File: src/rtl/bf_sched_pkg.sv
// bf_sched_pkg: shared constants and FSM encoding for the FFT butterfly sequencer
package bf_sched_pkg;
    localparam int CPLX_WIDTH   = 32;
    localparam int REAL_MSB     = 31;
    localparam int REAL_LSB     = 16;
    localparam int IMGN_MSB     = 15;
    localparam int IMGN_LSB     = 0;
    localparam int DEF_LOG2N    = 6;
    localparam int DEF_PIPE_LAT = 3;
    typedef enum logic [1:0] {
        IDLE  = 2'd0,
        RUN   = 2'd1,
        DRAIN = 2'd2,
        DONE  = 2'd3
    } state_t;
endpackage

File: src/rtl/bf_dly.sv
// bf_dly: valid+data shift register with synchronous clear
module bf_dly
    import bf_sched_pkg::*;
#(
    parameter int DEPTH = DEF_PIPE_LAT,
    parameter int W     = 2 * DEF_LOG2N
) (
    input  logic         clk,
    input  logic         rst,
    input  logic         d_vld,
    input  logic [W-1:0] d_data,
    output logic         q_vld,
    output logic [W-1:0] q_data
);
    logic [W:0] sr [DEPTH];
    // shift {valid, data} one slot per cycle; reset drops every pending write
    always_ff @(posedge clk) begin
        if (rst) begin
            for (int i = 0; i < DEPTH; i++) sr[i] <= '0;
        end else begin
            sr[0] <= {d_vld, d_data};
            for (int i = 1; i < DEPTH; i++) sr[i] <= sr[i-1];
        end
    end
    assign {q_vld, q_data} = sr[DEPTH-1];
endmodule

File: src/rtl/bf_sched.sv
// bf_sched: read/twiddle/write-back sequencer for an in-place radix-2 DIF FFT
module bf_sched
    import bf_sched_pkg::*;
#(
    parameter int LOG2N    = DEF_LOG2N,
    parameter int PIPE_LAT = DEF_PIPE_LAT,
    localparam int SW      = $clog2(LOG2N + 1)
) (
    input  logic             clk,
    input  logic             rst,
    input  logic             start,
    input  logic             inverse,
    output logic             busy,
    output logic             done,
    output logic             rd_en,
    output logic [LOG2N-1:0] rd_addr_a,
    output logic [LOG2N-1:0] rd_addr_b,
    output logic [LOG2N-2:0] tw_idx,
    output logic             tw_conj,
    output logic [SW-1:0]    stage,
    output logic             wr_en,
    output logic [LOG2N-1:0] wr_addr_a,
    output logic [LOG2N-1:0] wr_addr_b
);
    localparam int N  = 1 << LOG2N;
    localparam int DW = $clog2(PIPE_LAT + 1);
    state_t             state;
    logic [LOG2N-2:0]   j, j_n;
    logic [DW-1:0]      dc;
    logic [SW-1:0]      s_n;
    logic [LOG2N-1:0]   span_n, k_n, g_n, a_n;
    logic               more, dc_last, issue;
    logic [2*LOG2N-1:0] wr_data;
    // next butterfly to issue and its operand/twiddle addresses
    always_comb begin
        more    = stage < SW'(LOG2N - 1);
        dc_last = dc == DW'(PIPE_LAT - 1);
        issue   = (state == IDLE && start) || (state == RUN && !(&j)) || (state == DRAIN && dc_last && more);
        s_n     = state == DRAIN ? stage + SW'(1) : state == RUN ? stage : '0;
        j_n     = state == RUN ? j + (LOG2N-1)'(1) : '0;
        span_n  = LOG2N'(N >> (int'(s_n) + 1));
        k_n     = {1'b0, j_n} & (span_n - LOG2N'(1));
        g_n     = {1'b0, j_n} >> (LOG2N - 1 - int'(s_n));
        a_n     = (g_n << (LOG2N - int'(s_n))) | k_n;
    end
    // control FSM with registered read-side outputs
    always_ff @(posedge clk) begin
        if (rst) begin
            state     <= IDLE;
            j         <= '0;
            dc        <= '0;
            stage     <= '0;
            busy      <= 1'b0;
            done      <= 1'b0;
            tw_conj   <= 1'b0;
            rd_en     <= 1'b0;
            rd_addr_a <= '0;
            rd_addr_b <= '0;
            tw_idx    <= '0;
        end else begin
            case (state)
                IDLE: if (start) begin
                    state   <= RUN;
                    busy    <= 1'b1;
                    tw_conj <= inverse;
                end
                RUN: if (&j) begin
                    state <= DRAIN;
                    dc    <= '0;
                end
                DRAIN: begin
                    dc <= dc + DW'(1);
                    if (dc_last) begin
                        state <= more ? RUN : DONE;
                        done  <= !more;
                    end
                end
                default: begin
                    state <= IDLE;
                    busy  <= 1'b0;
                    done  <= 1'b0;
                    stage <= '0;
                end
            endcase
            rd_en <= issue;
            if (issue) begin
                j         <= j_n;
                stage     <= s_n;
                rd_addr_a <= a_n;
                rd_addr_b <= a_n | span_n;
                tw_idx    <= (LOG2N-1)'(k_n << s_n);
            end
        end
    end
    bf_dly #(.DEPTH(PIPE_LAT), .W(2 * LOG2N)) u_dly (
        .clk    (clk),
        .rst    (rst),
        .d_vld  (rd_en),
        .d_data ({rd_addr_a, rd_addr_b}),
        .q_vld  (wr_en),
        .q_data (wr_data)
    );
    assign {wr_addr_a, wr_addr_b} = wr_data;
endmodule

File: config.mk
export PLATFORM = ihp-sg13g2
export DESIGN_NAME = bf_sched
export DESIGN_NICKNAME = d
export VERILOG_FILES = /design/src/rtl/bf_sched_pkg.sv /design/src/rtl/bf_dly.sv /design/src/rtl/bf_sched.sv
export SDC_FILE = /design/constraint.sdc
export NUM_CORES = 1
export LEC_CHECK = 0
export BUFFER_PORTS_ARGS = -buffer_cell sg13g2_buf_2
export CAP_MARGIN = 20
export CORE_AREA = 20 20 151 154
export CTS_CLUSTER_SIZE = 4
export DETAILED_ROUTE_END_ITERATION = 16
export DIE_AREA = 0 0 171 174
export GPL_TIMING_DRIVEN = 0
export HOLD_SLACK_MARGIN = 0.06
export PLACE_DENSITY = 0.64
export SETUP_SLACK_MARGIN = 0.3
export SYNTH_ARGS = -nofsm -noshare
export SYNTH_HDL_FRONTEND = slang
export SYNTH_SLANG_ARGS = --single-unit
File: constraint.sdc
create_clock -name clk -period 1.7 [get_ports clk]
set_clock_uncertainty 0.05 [all_clocks]
set_input_delay 0.17 -clock clk [delete_from_list [all_inputs] [get_ports clk]]
set_output_delay 0.17 -clock clk [all_outputs]
set_load 0.05 [all_outputs]
==> results.md, run 1 <==
| Group | Item | This run |
|:---|:---|:---|
| clock network | Clock tree from TritonCTS | done |
| cells and area | Share of layout cells above drive strength 1 | 21.2% |
| power and ir drop | PwrDens | 464 nW/um^2 |
| critical path | Critical path startpoint category | flop |
| critical path | CP Capture Type | flop |
| run status | Violations in the final reports | fanout limit |
| cells and area | Multi-input gate area in the final layout | 2490 um^2 |
| timing | Post-route fraction of the period consumed by the critical path | 89.3% |
| yosys | Post-Syn Area per Cell | 16.8 um^2 |
| floorplan | Area inside the core boundary | 16800 um^2 |
| global route | Tot GR Track Use | 6.06% |
| route | Routed WL | 13.1 mm |
| critical path | Required time at the endpoint of the critical path | 1.84 ns |
| timing | Remaining max-slew budget at the tightest pin | 85.2% |
| placement | Count of input and output buffers | 39 |
| yosys | Share of synthesized area occupied by flip-flops and latches | 55.1% |
| floorplan | Die Outline Area | 29800 um^2 |
| critical path | Arr. time, crit path | 1.65 ns |
| global route | Global routing Metal3 resource utilization | 8.78% |
| timing | Unrepaired setup endpoints after global routing | true |
| yosys | Yosys top cell by area | sg13g2_dfrbpq_1 |
| critical path | Sequence of cells on the critical path | buf_8 > buf_16 > and4_1 > buf_8 > nand2_2 > a221oi_1 > buf_4 > buf_8 > a221oi_1 > nor2b_1 > a221oi_1 |
| critical path | Largest fanout on the critical path | 5 |
| yosys | Syn. warnings | 2 |
| power and ir drop | Highest ir drop seen on vdd | 5.15 mV |
| floorplan | Tap cell instance count | 0 |
| cells and area | Finished Layout Cells | 579 |
| route | First-pass DRT Iterations | 4 |
| route | Total DRC errors in the routed layout | 0 |
| yosys | Area share of the leading cell type in the synthesized netlist | 55.1% |
| clock network | Clk sink count | 72 |
| placement | Routability congestion estimate | 0.491 |
| clock network | Root Buffer | sg13g2_buf_4 |
| yosys | Cell area after synthesis | 6400 um^2 |
| yosys | Most common cell in the synthesized netlist | sg13g2_dfrbpq_1 |
| critical path | Class of the most critical setup path | flop to flop |
| global route | Metal2 layer usage reported by global route | 16.1% |
| run status | Run status | complete, but fails checks |
| timing | Max-slew violation count | 0 |
| power and ir drop | Static Leak | 558 nW |
| timing | Fmax | 659 MHz |
| route | Number of DRC markers in iteration 0 | 182 |
| yosys | Most common flop cell mapped by yosys | sg13g2_dfrbpq_1 |
| yosys | Netlist cell types | 33 |
| yosys | Commonest cells in the synthesized netlist | sg13g2_dfrbpq_1 (72), sg13g2_nor2_1 (42), sg13g2_nor2b_1 (41) |
| min path | Launch instance of the worst min-delay path | start |
| floorplan | Placement row count | 34 |
| clock network | Clock latency on the worst-skew pair | 0.33 ns |
| clock network | Register clock-pin slew on the reported worst setup and hold paths | 0.04 ns |
| timing | Hold Violations, Final | 0 |
| clock network | H-tree levels | 4 |
| yosys | Number of standard cells after synthesis | 380 |
| timing | Number of failing setup endpoints in the final timing report | 0 |
| global route | Initial antenna violation count | 0 |
| clock network | Total clock buffers created by CTS | 17 |
| global route | Metal4 track demand over resource in global routing | 0.180% |
| timing | Final critical path time including I/O delays and setup | 1.52 ns |
| timing | Transition time at the pin with the least slew margin | 0.370 ns |
| global route | Wire length of the first global-routing pass | 20.3 mm |
| cells and area | Reg area | 3530 um^2 |
| floorplan | DIE WIDTH | 171 um |
| route | Routed Antenna Nets | 0 |
| yosys | Dominant cells by area after synthesis | sg13g2_dfrbpq_1 (55%), sg13g2_nor2b_1 (5.8%), sg13g2_nor2_1 (4.8%) |
| flow run | Maximum capacitance violations | 0 |
| clock network | Maximum count of clock buffers along a single path | 2 |
| floorplan | Die Y-Extent | 174 um |
| timing | Pins over their fanout limit | 1 |
| cells and area | Antenna Diode Count | 0 |
| global route | Grt total ovfl | 0 |
| global route | Number of global-route vias before repair | 3064 |
| global route | Maximum number of pins on one net before global-route repair | 17 |
| global route | Most Used Layer, Global Route | Metal2 |
| critical path | Crit path launch | j[1] |
| floorplan | Number of top-level design ports | 41 |
| floorplan | Starting utilization of the core area | 38.1% |
| route | Number of vias per cell after detailed routing | 5.40 |
| timing | Final-layout setup total negative slack | 0 ns |
| critical path | Worst stage delay on the critical path | 0.19 ns |
| critical path | Buffers & Inverters on Critical Path | 5 |
| critical path | Highest-delay cell along the critical path | sg13g2_dfrbpq_1 |
| cells and area | Number of fillers in the final layout | 958 |
| critical path | Crit-path leading delay family | buffers and inverters |
| placement | Final HPWL DP | 9.71 mm |
| cells and area | Area grow syn2layout | 36.0% |
| cells and area | # nets final | 570 |
| route | Overall via count from detail_route | 3129 |
| route | Average routed wire per standard cell | 22.6 um |
| placement | Post-Place Cells | 513 |
| min path | Worst min-delay path class | input port to flop |
| critical path | Beginning of the worst register-to-register path | j[1] |
| yosys | Flop and latch count out of synthesis | 72 |
worst min-delay path: stages:
cell             delay (ns)
sg13g2_buf_2           0.06
sg13g2_nand2b_1        0.07
sg13g2_a21oi_1         0.07
sg13g2_a21oi_1         0.05
sg13g2_nor2_1          0.03
layer usage:
metal	share of wire [%]	wire length, um	vias to the layer above
Metal1	-	-	1658
Metal2	54	7010	1333
Metal3	40	5170	136
Metal4	6.7	869	2
Metal5	0.13	17	-
layout make-up:
cell class,instances,share of cell area (%)
Multi-Input combinational cell,246,28.6
Buffer,41,5.40
Tie cell,72,6.00
Clock buffer,24,5.09
Clock inverter,8,0.500
Sequential cell,72,40.6
Timing Repair Buffer,96,12.5
Inverter,20,1.31
registers in the layout, summed over array words and instances, names as in the netlist:
register,count
busy,1
rd_en,1
u_dly.sr,39
tw_conj,1
done,1
dc,2
stage,3
rd_addr_b,6
rd_addr_a,6
state,2
j,5
tw_idx,5
kinds of logic (layout without fill, tap and decap cells):
group	after synthesis	count (layout)	synth area share, %
other cells	1	72	0.113
compound gates	77	77	12.6
flops	72	72	55.1
mux	3	3	0.850
xor+xnor	7	7	1.59
buf+inv	61	189	7.71
simple gates	159	159	22.0
per-stage QoR:
step	total power [W]	util, %	setup slack [ns]	cell area (um^2)	hold slack (ns)
after floorplan	0.00262	-	0.309	6920	0.196
after global placement	0.00270	43.3	0.101	7270	0.197
after detailed placement	0.00272	44.3	-0.204	7440	0.198
after CTS	0.00406	51.5	0.204	8640	0.0861
after global routing	0.00418	51.9	0.0998	8710	0.128
final	0.00404	51.9	0.182	8710	0.104
what timing repair did:
action	in CTS	in global routing
setup endpoints to repair	26	27
pin swaps	26	4
endpoints found under the hold margin	3	0
hold buffers	2	0
setup buffers	32	0
gates cloned	0	0
gates resized for setup	59	14
path summary, 6_finish.rpt:
kind	depth (start not counted)	slack (ns)	end
setup / recovery	11	0.18	rd_addr_b[3]
hold / removal	5	0.10	state[0]
setup reg to reg	11	0.18	rd_addr_b[3]
hold reg to reg	1	0.21	u_dly.sr[0][26]
cell usage in the layout, fill, tap and decap left out, drive strengths merged, types with 9 or more instances in the layout:
cell type    n
a21oi       22
a221oi      14
a22oi       14
buf        159
dfrbpq      72
inv         28
nand2       21
nand2b       9
nor2        42
nor2b       41
nor3        11
o21ai       25
tiehi       72
where the power goes:
group          internal (W)  switching (W)
sequential          0.00238      0.0000174
clock              0.000768       0.000479
combinational      0.000166       0.000227
total               0.00331       0.000723
Note: power is estimated with default switching activity, not from simulation.
==> run 2, diff against run 1 <==
ABC_AREA = 1   (was default)
CORE_AREA = 20 20 148 151   (was 20 20 151 154)
DIE_AREA = 0 0 168 171   (was 0 0 171 174)
HOLD_SLACK_MARGIN = 0.15   (was 0.06)
PLACE_DENSITY = 0.63   (was 0.64)
==> results.md, run 2 <==
| Group | Item | This run | vs previous |
|:---|:---|:---|:---|
| cells and area | Finished Layout Cells | 578 | was 579 |
| flow run | Maximum capacitance violations | 0 | unchanged |
| power and ir drop | Power Internal | 0.00389 W | was 0.00331 W |
| floorplan | Tap cell instance count | 0 | unchanged |
| clock network | Total clock buffers created by CTS | 17 | unchanged |
| timing | Transition time at the pin with the least slew margin | 0.204 ns | was 0.370 ns |
| cells and area | Final cell utilization of the core | 52.0% | was 51.9% |
| yosys | Most common flop cell mapped by yosys | sg13g2_dfrbpq_1 | unchanged |
| global route | Tot GR Track Use | 5.59% | was 6.06% |
| clock network | Root Buffer | sg13g2_buf_4 | unchanged |
| clock network | Clk sink count | 72 | unchanged |
| floorplan | Die Outline Area | 28700 um^2 | was 29800 um^2 |
| yosys | Yosys top cell by area | sg13g2_dfrbpq_1 | unchanged |
| timing | Number of failing setup endpoints in the final timing report | 0 | unchanged |
| timing | Max-slew violation count | 0 | unchanged |
| cells and area | Commonest non-fill, non-tap cell in the layout | sg13g2_buf_1 | was sg13g2_tiehi |
| power and ir drop | Highest ir drop seen on vdd | 10.4 mV | was 5.15 mV |
| critical path | Arr. time, crit path | 1.78 ns | was 1.65 ns |
| critical path | Largest fanout on the critical path | 6 | was 5 |
| cells and area | Share of layout cells above drive strength 1 | 26.5% | was 21.2% |
| floorplan | Area inside the core boundary | 15900 um^2 | was 16800 um^2 |
| global route | Grt total ovfl | 0 | unchanged |
| min path | Worst min-delay path class | flop to flop | was input port to flop |
| critical path | Critical path startpoint category | flop | unchanged |
| power and ir drop | PwrDens | 633 nW/um^2 | was 464 nW/um^2 |
| yosys | Share of synthesized area occupied by flip-flops and latches | 59.7% | was 55.1% |
| placement | Count of input and output buffers | 40 | was 39 |
| power and ir drop | Sequential Power Share | 51.2% | was 59.3% |
| cells and area | Regs by FF count | u_dly.sr (39), rd_addr_a (6), rd_addr_b (6) | unchanged |
| floorplan | DIE WIDTH | 168 um | was 171 um |
| power and ir drop | Clock power share | 24.0% | was 30.9% |
| placement | Routability congestion estimate | 0.480 | was 0.491 |
| power and ir drop | Net switching power of the design | 0.00134 W | was 0.000723 W |
| floorplan | Number of top-level design ports | 41 | unchanged |
| route | Average routed wire per standard cell | 20.9 um | was 22.6 um |
| placement | Post-Place Cells | 487 | was 513 |
| route | Number of vias per cell after detailed routing | 5.04 | was 5.40 |
| route | Overall via count from detail_route | 2912 | was 3129 |
| global route | Number of global-route vias before repair | 2839 | was 3064 |
| yosys | Number of standard cells after synthesis | 365 | was 380 |
| floorplan | Die Y-Extent | 171 um | was 174 um |
| cells and area | Number of fillers in the final layout | 893 | was 958 |
| cells and area | Top reg by flops | u_dly.sr | unchanged |
| global route | Initial antenna violation count | 0 | unchanged |
| power and ir drop | Static Leak | 527 nW | was 558 nW |
| placement | Final HPWL DP | 8.13 mm | was 9.71 mm |
| clock network | Register clock-pin slew on the reported worst setup and hold paths | 0.03 ns | was 0.04 ns |
| yosys | Dominant cells by area after synthesis | sg13g2_dfrbpq_1 (60%), sg13g2_nand2_1 (7.1%), sg13g2_nor2b_1 (6.1%) | was sg13g2_dfrbpq_1 (55%), sg13g2_nor2b_1 (5.8%), sg13g2_nor2_1 (4.8%) |
| cells and area | Antenna Diode Count | 0 | unchanged |
| timing | Fmax | 619 MHz | was 659 MHz |
| global route | Wire length of the first global-routing pass | 17.9 mm | was 20.3 mm |
| yosys | Most common cell in the synthesized netlist | sg13g2_dfrbpq_1 | unchanged |
| timing | Unrepaired setup endpoints after global routing | true | unchanged |
| critical path | Required time at the endpoint of the critical path | 1.86 ns | was 1.84 ns |
| route | Total DRC errors in the routed layout | 0 | unchanged |
| critical path | Class of the most critical setup path | flop to flop | unchanged |
| global route | Maximum number of pins on one net before global-route repair | 17 | unchanged |
| yosys | Commonest cells in the synthesized netlist | sg13g2_dfrbpq_1 (72), sg13g2_nand2_1 (58), sg13g2_nor2_1 (48) | was sg13g2_dfrbpq_1 (72), sg13g2_nor2_1 (42), sg13g2_nor2b_1 (41) |
| route | Number of DRC markers in iteration 0 | 155 | was 182 |
| route | First-pass DRT Iterations | 4 | unchanged |
| run status | Violations in the final reports | fanout limit | unchanged |
| route | Routed Antenna Nets | 0 | unchanged |
| timing | Pins over their fanout limit | 1 | unchanged |
| timing | Final critical path time including I/O delays and setup | 1.61 ns | was 1.52 ns |
| yosys | Cell area after synthesis | 5910 um^2 | was 6400 um^2 |
| clock network | H-tree levels | 4 | unchanged |
| power and ir drop | Portion of total power attributed to combinational logic | 24.8% | was 9.7% |
| floorplan | Starting utilization of the core area | 37.1% | was 38.1% |
| cells and area | Flip-flop count of the largest register after layout | 39 | unchanged |
| cells and area | Area grow syn2layout | 40.1% | was 36.0% |
| clock network | Maximum count of clock buffers along a single path | 2 | unchanged |
| critical path | CP Capture Type | flop | unchanged |
| power and ir drop | Switching Share | 25.7% | was 17.9% |
| clock network | Clock latency on the worst-skew pair | 0.34 ns | was 0.33 ns |
| run status | Run status | complete, but fails checks | unchanged |
| cells and area | # nets final | 569 | was 570 |
| route | Routed WL | 12.1 mm | was 13.1 mm |
| yosys | Netlist cell types | 23 | was 33 |
| timing | Post-route fraction of the period consumed by the critical path | 95.0% | was 89.3% |
| floorplan | Placement row count | 33 | was 34 |
| cells and area | Top library cells by usage in the layout, fill and taps aside | sg13g2_buf_1 (74), sg13g2_tiehi (72), sg13g2_dfrbpq_1 (65) | was sg13g2_tiehi (72), sg13g2_dfrbpq_1 (69), sg13g2_buf_1 (64) |
| timing | Hold Violations, Final | 0 | unchanged |
| timing | Remaining max-slew budget at the tightest pin | 91.9% | was 85.2% |
| clock network | Clock tree from TritonCTS | done | unchanged |
| yosys | Syn. warnings | 2 | unchanged |
| yosys | Flop and latch count out of synthesis | 72 | unchanged |
| yosys | Post-Syn Area per Cell | 16.2 um^2 | was 16.8 um^2 |
| yosys | Area share of the leading cell type in the synthesized netlist | 59.7% | was 55.1% |
==> run 2: cell types whose count changed after synthesis, sizes merged, moves of 7 or more <==
cell / previous run / this run
inv: 20 / 33
nand2b: 9 / 0
nand2: 21 / 61
o21ai: 25 / 14
a22oi: 14 / 3
buf: 41 / 21
nand3: 5 / 15
nor2: 42 / 52
nor3: 11 / 18
a221oi: 14 / 2
a21oi: 22 / 29
==> run 2: metrics by stage <==
stage	area, um^2	setup slack [ns]	hold WS, ns	total power, W	TNS [ns]
final	8280	0.0855	0.206	0.00524	0
after global routing	8280	-0.0238	0.210	0.00545	-0.0592
after CTS	7950	0.210	0.203	0.00510	0
after detailed placement	6890	-0.291	0.198	0.00364	-3.29
after global placement	6810	-0.0192	0.197	0.00361	-0.0243
after floorplan	6450	0.274	0.196	0.00335	0
==> run 2: critical path, cell delays in order, from the launching register on <==
cell	delay, ns
sg13g2_dfrbpq_2	0.21
sg13g2_buf_4	0.09
sg13g2_buf_8	0.07
sg13g2_nor2_2	0.08
sg13g2_nand3_1	0.12
sg13g2_nand2_2	0.11
sg13g2_buf_1	0.10
sg13g2_nand2_2	0.07
sg13g2_nor2_1	0.16
sg13g2_nor3_2	0.10
sg13g2_nand2_1	0.05
sg13g2_o21ai_1	0.08
sg13g2_a221oi_1	0.14
sg13g2_nor2_1	0.06
==> run 2: power by group through the flow <==
| stage | Sequential (W) | Clock [W] | Combinational [W] |
|---|---|---|---|
| 2_1_floorplan | 0.00289 | 0 | 0.000459 |
| 3_3_place_gp | 0.00270 | 0 | 0.000907 |
| 3_5_place_dp | 0.00271 | 0 | 0.000932 |
| 4_1_cts | 0.00268 | 0.00129 | 0.00113 |
| 5_1_grt | 0.00270 | 0.00136 | 0.00139 |
| 6_report | 0.00268 | 0.00126 | 0.00130 |
==> run 2: path summary, 6_finish.rpt <==
check | start | end | slack (ns) | depth (start not counted)
max | state[0] | tw_idx[4] | 0.09 | 13
min | u_dly.sr[0][0] | u_dly.sr[0][13] | 0.21 | 1
max reg2reg | state[0] | tw_idx[4] | 0.09 | 13
min reg2reg | u_dly.sr[0][0] | u_dly.sr[0][13] | 0.21 | 1
==> run 2: kinds of logic (layout without fill, tap and decap cells) <==
family	count (synthesis)	in the layout	share of synthesized area, %
and+or+nand+nor	190	190	26.6
DFF	72	72	59.7
buffers and inverters	54	196	5.99
AOI/OAI and AO/OA	48	48	7.64
other	1	72	0.123
==> run 2: what timing repair did <==
action                                 CTS  global route
setup endpoints to repair               24            23
pin swaps                               19            23
resized for setup                       48            38
endpoints found under the hold margin    7             0
setup buffers                           34            20
hold buffers                             5             0
==> run 2: final cells by class <==
cell class	count	area, um^2	share of cell area (%)
Timing Repair Buffer	110	1070	13.0
Buffer	21	192	2.32
Inverter	33	223	2.70
Clock inverter	8	43.5	0.526
Clock buffer	24	443	5.35
Sequential cell	72	3540	42.8
Tie cell	72	523	6.31
Multi-Input combinational cell	238	2240	27.1
==> run 2: routing by layer <==
| metal | wire length (um) | vias to the layer above | global-route usage, % | share of wire (%) |
|---|---|---|---|---|
| Metal3 | 4570 | 138 | 7.87 | 38 |
| Metal4 | 854 | 0 | 0.275 | 7.1 |
| Metal2 | 6680 | 1212 | 15.2 | 55 |
| Metal5 | 0 | - | 0 | 0 |
| Metal1 | - | 1562 | - | - |
==> run 3, diff against run 2 <==
ABC_AREA = 0   (was 1)
CORE_AREA = 20 20 153 156   (was 20 20 148 151)
DIE_AREA = 0 0 173 176   (was 0 0 168 171)
==> results.md, run 3 (synthesis gave the netlist of run 1 again) <==
| Group | Item | This run | vs previous |
|:---|:---|:---|:---|
| critical path | Number of cells on the worst reg-to-reg path | 9 | was 13 |
| cells and area | Area grow syn2layout | 35.7% | was 40.1% |
| clock network | Register clock-pin slew on the reported worst setup and hold paths | 0.04 ns | was 0.03 ns |
| power and ir drop | Switching Share | 18.0% | was 25.7% |
| timing | Post-route setup slack | 0.133 ns | was 0.0855 ns |
| power and ir drop | Net switching power of the design | 0.000719 W | was 0.00134 W |
| timing | Remaining max-slew budget at the tightest pin | 85.6% | was 91.9% |
| cells and area | Share of layout cells above drive strength 1 | 21.3% | was 26.5% |
| global route | Tot GR Track Use | 5.88% | was 5.59% |
| timing | Final-layout setup total negative slack | 0 ns | unchanged |
| floorplan | Placement row count | 35 | was 33 |
| clock network | Root Buffer | sg13g2_buf_4 | unchanged |
| cells and area | Final design area excluding fillers | 8690 um^2 | was 8280 um^2 |
| placement | Count of input and output buffers | 39 | was 40 |
| route | Total DRC errors in the routed layout | 0 | unchanged |
| critical path | Arr. time, crit path | 1.72 ns | was 1.78 ns |
| run status | Run status | complete, but fails checks | unchanged |
| power and ir drop | Power Internal | 0.00328 W | was 0.00389 W |
| power and ir drop | Portion of total power attributed to combinational logic | 10.2% | was 24.8% |
| power and ir drop | Highest ir drop seen on vdd | 6.45 mV | was 10.4 mV |
| timing | Max-slew violation count | 0 | unchanged |
| timing | Smallest hold slack | 0.206 ns | about the same |
| floorplan | Starting utilization of the core area | 36.5% | was 37.1% |
| global route | Initial antenna violation count | 0 | unchanged |
| clock network | Clock latency on the worst-skew pair | 0.34 ns | about the same |
| flow run | Maximum capacitance violations | 0 | unchanged |
| cells and area | Antenna Diode Count | 0 | unchanged |
| placement | Final HPWL DP | 9.49 mm | was 8.13 mm |
| power and ir drop | PwrDens | 460 nW/um^2 | was 633 nW/um^2 |
| critical path | Class of the most critical setup path | flop to flop | unchanged |
| floorplan | Area inside the core boundary | 17500 um^2 | was 15900 um^2 |
| route | Routed WL | 13.3 mm | was 12.1 mm |
| floorplan | Die Outline Area | 30400 um^2 | was 28700 um^2 |
| cells and area | # nets final | 576 | was 569 |
| cells and area | Regs by FF count | u_dly.sr (39), rd_addr_a (6), rd_addr_b (6) | unchanged |
| power and ir drop | Static Leak | 605 nW | was 527 nW |
| cells and area | Top reg by flops | u_dly.sr | unchanged |
| route | Number of DRC markers in iteration 0 | 254 | was 155 |
| floorplan | Number of top-level design ports | 41 | unchanged |
| timing | Hold Violations, Final | 0 | unchanged |
| placement | Minimum setup slack after placement | -0.188 ns | was -0.291 ns |
| placement | Placed Area | 7440 um^2 | was 6890 um^2 |
| floorplan | DIE WIDTH | 173 um | was 168 um |
| timing | Final critical path time including I/O delays and setup | 1.57 ns | was 1.61 ns |
| critical path | Largest fanout on the critical path | 7 | was 6 |
| clock network | Clock tree from TritonCTS | done | unchanged |
| global route | Maximum number of pins on one net before global-route repair | 17 | unchanged |
| floorplan | Die Y-Extent | 176 um | was 171 um |
| run status | Violations in the final reports | fanout limit | unchanged |
| power and ir drop | Clock power share | 29.9% | was 24.0% |
| timing | Pins over their fanout limit | 1 | unchanged |
| placement | Routability congestion estimate | 0.532 | was 0.480 |
| min path | Worst min-delay path class | flop to flop | unchanged |
| clock network | Maximum count of clock buffers along a single path | 2 | unchanged |
| route | First-pass DRT Iterations | 5 | was 4 |
| global route | Grt total ovfl | 0 | unchanged |
| route | Overall via count from detail_route | 3217 | was 2912 |
| clock network | Clk sink count | 72 | unchanged |
| critical path | Required time at the endpoint of the critical path | 1.85 ns | was 1.86 ns |
| global route | Wire length of the first global-routing pass | 20.2 mm | was 17.9 mm |
| timing | Post-route fraction of the period consumed by the critical path | 92.2% | was 95.0% |
| critical path | CP Capture Type | flop | unchanged |
| floorplan | Tap cell instance count | 0 | unchanged |
| cells and area | Number of fillers in the final layout | 1019 | was 893 |
| power and ir drop | Sequential Power Share | 59.9% | was 51.2% |
| route | Number of vias per cell after detailed routing | 5.57 | was 5.04 |
| cells and area | Top library cells by usage in the layout, fill and taps aside | sg13g2_tiehi (72), sg13g2_dfrbpq_1 (68), sg13g2_buf_1 (64) | was sg13g2_buf_1 (74), sg13g2_tiehi (72), sg13g2_dfrbpq_1 (65) |
| timing | Number of failing setup endpoints in the final timing report | 0 | unchanged |
| timing | Transition time at the pin with the least slew margin | 0.361 ns | was 0.204 ns |
| route | Average routed wire per standard cell | 23.0 um | was 20.9 um |
| critical path | Critical path startpoint category | flop | unchanged |
| timing | Unrepaired setup endpoints after global routing | true | unchanged |
| timing | Fmax | 638 MHz | was 619 MHz |
| cells and area | Flip-flop count of the largest register after layout | 39 | unchanged |
| global route | Number of global-route vias before repair | 3086 | was 2839 |
| cells and area | Commonest non-fill, non-tap cell in the layout | sg13g2_tiehi | was sg13g2_buf_1 |
| cells and area | Multi-input gate area in the final layout | 2490 um^2 | was 2240 um^2 |
| clock network | Total clock buffers created by CTS | 17 | unchanged |
| cells and area | Reg area | 3530 um^2 | was 3540 um^2 |
| min path | Number of cells on the worst hold path | 1 | unchanged |
| clock network | H-tree levels | 4 | unchanged |
| cells and area | Final cell utilization of the core | 49.6% | was 52.0% |
| route | Routed Antenna Nets | 0 | unchanged |
run 3: cell count changes in the layout (fill, tap and decap cells not counted), sizes merged, moves of 9 or more:
| cell | before | now |
|---|---|---|
| nor2 | 52 | 42 |
| nand2 | 61 | 21 |
| inv | 41 | 28 |
| a221oi | 2 | 14 |
| nand2b | 0 | 9 |
| o21ai | 14 | 25 |
| nand3 | 15 | 5 |
| a22oi | 3 | 14 |
run 3: path summary, 6_finish.rpt:
| check | startpoint | end | slack (ns) |
|---|---|---|---|
| worst max-delay path | j[1] | tw_idx[3] | 0.13 |
| worst max register to register | j[1] | tw_idx[3] | 0.13 |
| worst min-delay path | u_dly.sr[0][18] | u_dly.sr[0][31] | 0.21 |
| worst min register to register | u_dly.sr[0][18] | u_dly.sr[0][31] | 0.21 |
run 3: layout make-up:
type	instances	area share (%)
inverters	20	1.40
flip-flops and latches	72	40.7
plain buffers	41	4.95
multi-input cells	246	28.6
tie cells	72	6.02
clock buffers	17	4.51
repair buffers	102	13.3
clock inverters	8	0.501
run 3: per-stage QoR:
stage          instances  power, W
6_report             578   0.00400
5_1_grt              578   0.00414
4_1_cts              566   0.00398
3_5_place_dp         513   0.00272
3_3_place_gp         490   0.00270
2_1_floorplan        451   0.00262
run 3: power by group through the flow:
stage               registers [W]  clock network [W]  logic [W]
finish                    0.00239            0.00120   0.000407
floorplan                 0.00247                  0   0.000152
global route              0.00240            0.00131   0.000437
detailed placement        0.00242                  0   0.000301
global placement          0.00242                  0   0.000287
CTS                       0.00239            0.00124   0.000349
run 3: layer usage:
layer | share of wire [%] | vias to the layer above | routed length, um | GRT usage (%)
Metal1 | - | 1652 | - | -
Metal2 | 52 | 1376 | 6860 | 15.6
Metal3 | 40 | 189 | 5340 | 8.60
Metal4 | 8.4 | 0 | 1110 | 0.226
Metal5 | 0 | - | 0 | 0
run 3: worst max-delay path, cell delays in order, from the launching register on:
cell	delay, ns
sg13g2_dfrbpq_2	0.19
sg13g2_buf_8	0.07
sg13g2_buf_16	0.06
sg13g2_buf_1	0.15
sg13g2_nand2_2	0.12
sg13g2_xnor2_1	0.19
sg13g2_nand2b_1	0.17
sg13g2_nor4_1	0.22
sg13g2_nor4_2	0.11
sg13g2_nor3_1	0.10
run 3: repair_timing:
item | CTS | global route
pin swaps | 20 | 21
setup buffers | 24 | 12
hold buffers | 4 | 0
setup endpoints to repair | 26 | 25
gates resized for setup | 39 | 35
endpoints found under the hold margin | 13 | 0
gates cloned | 0 | 0
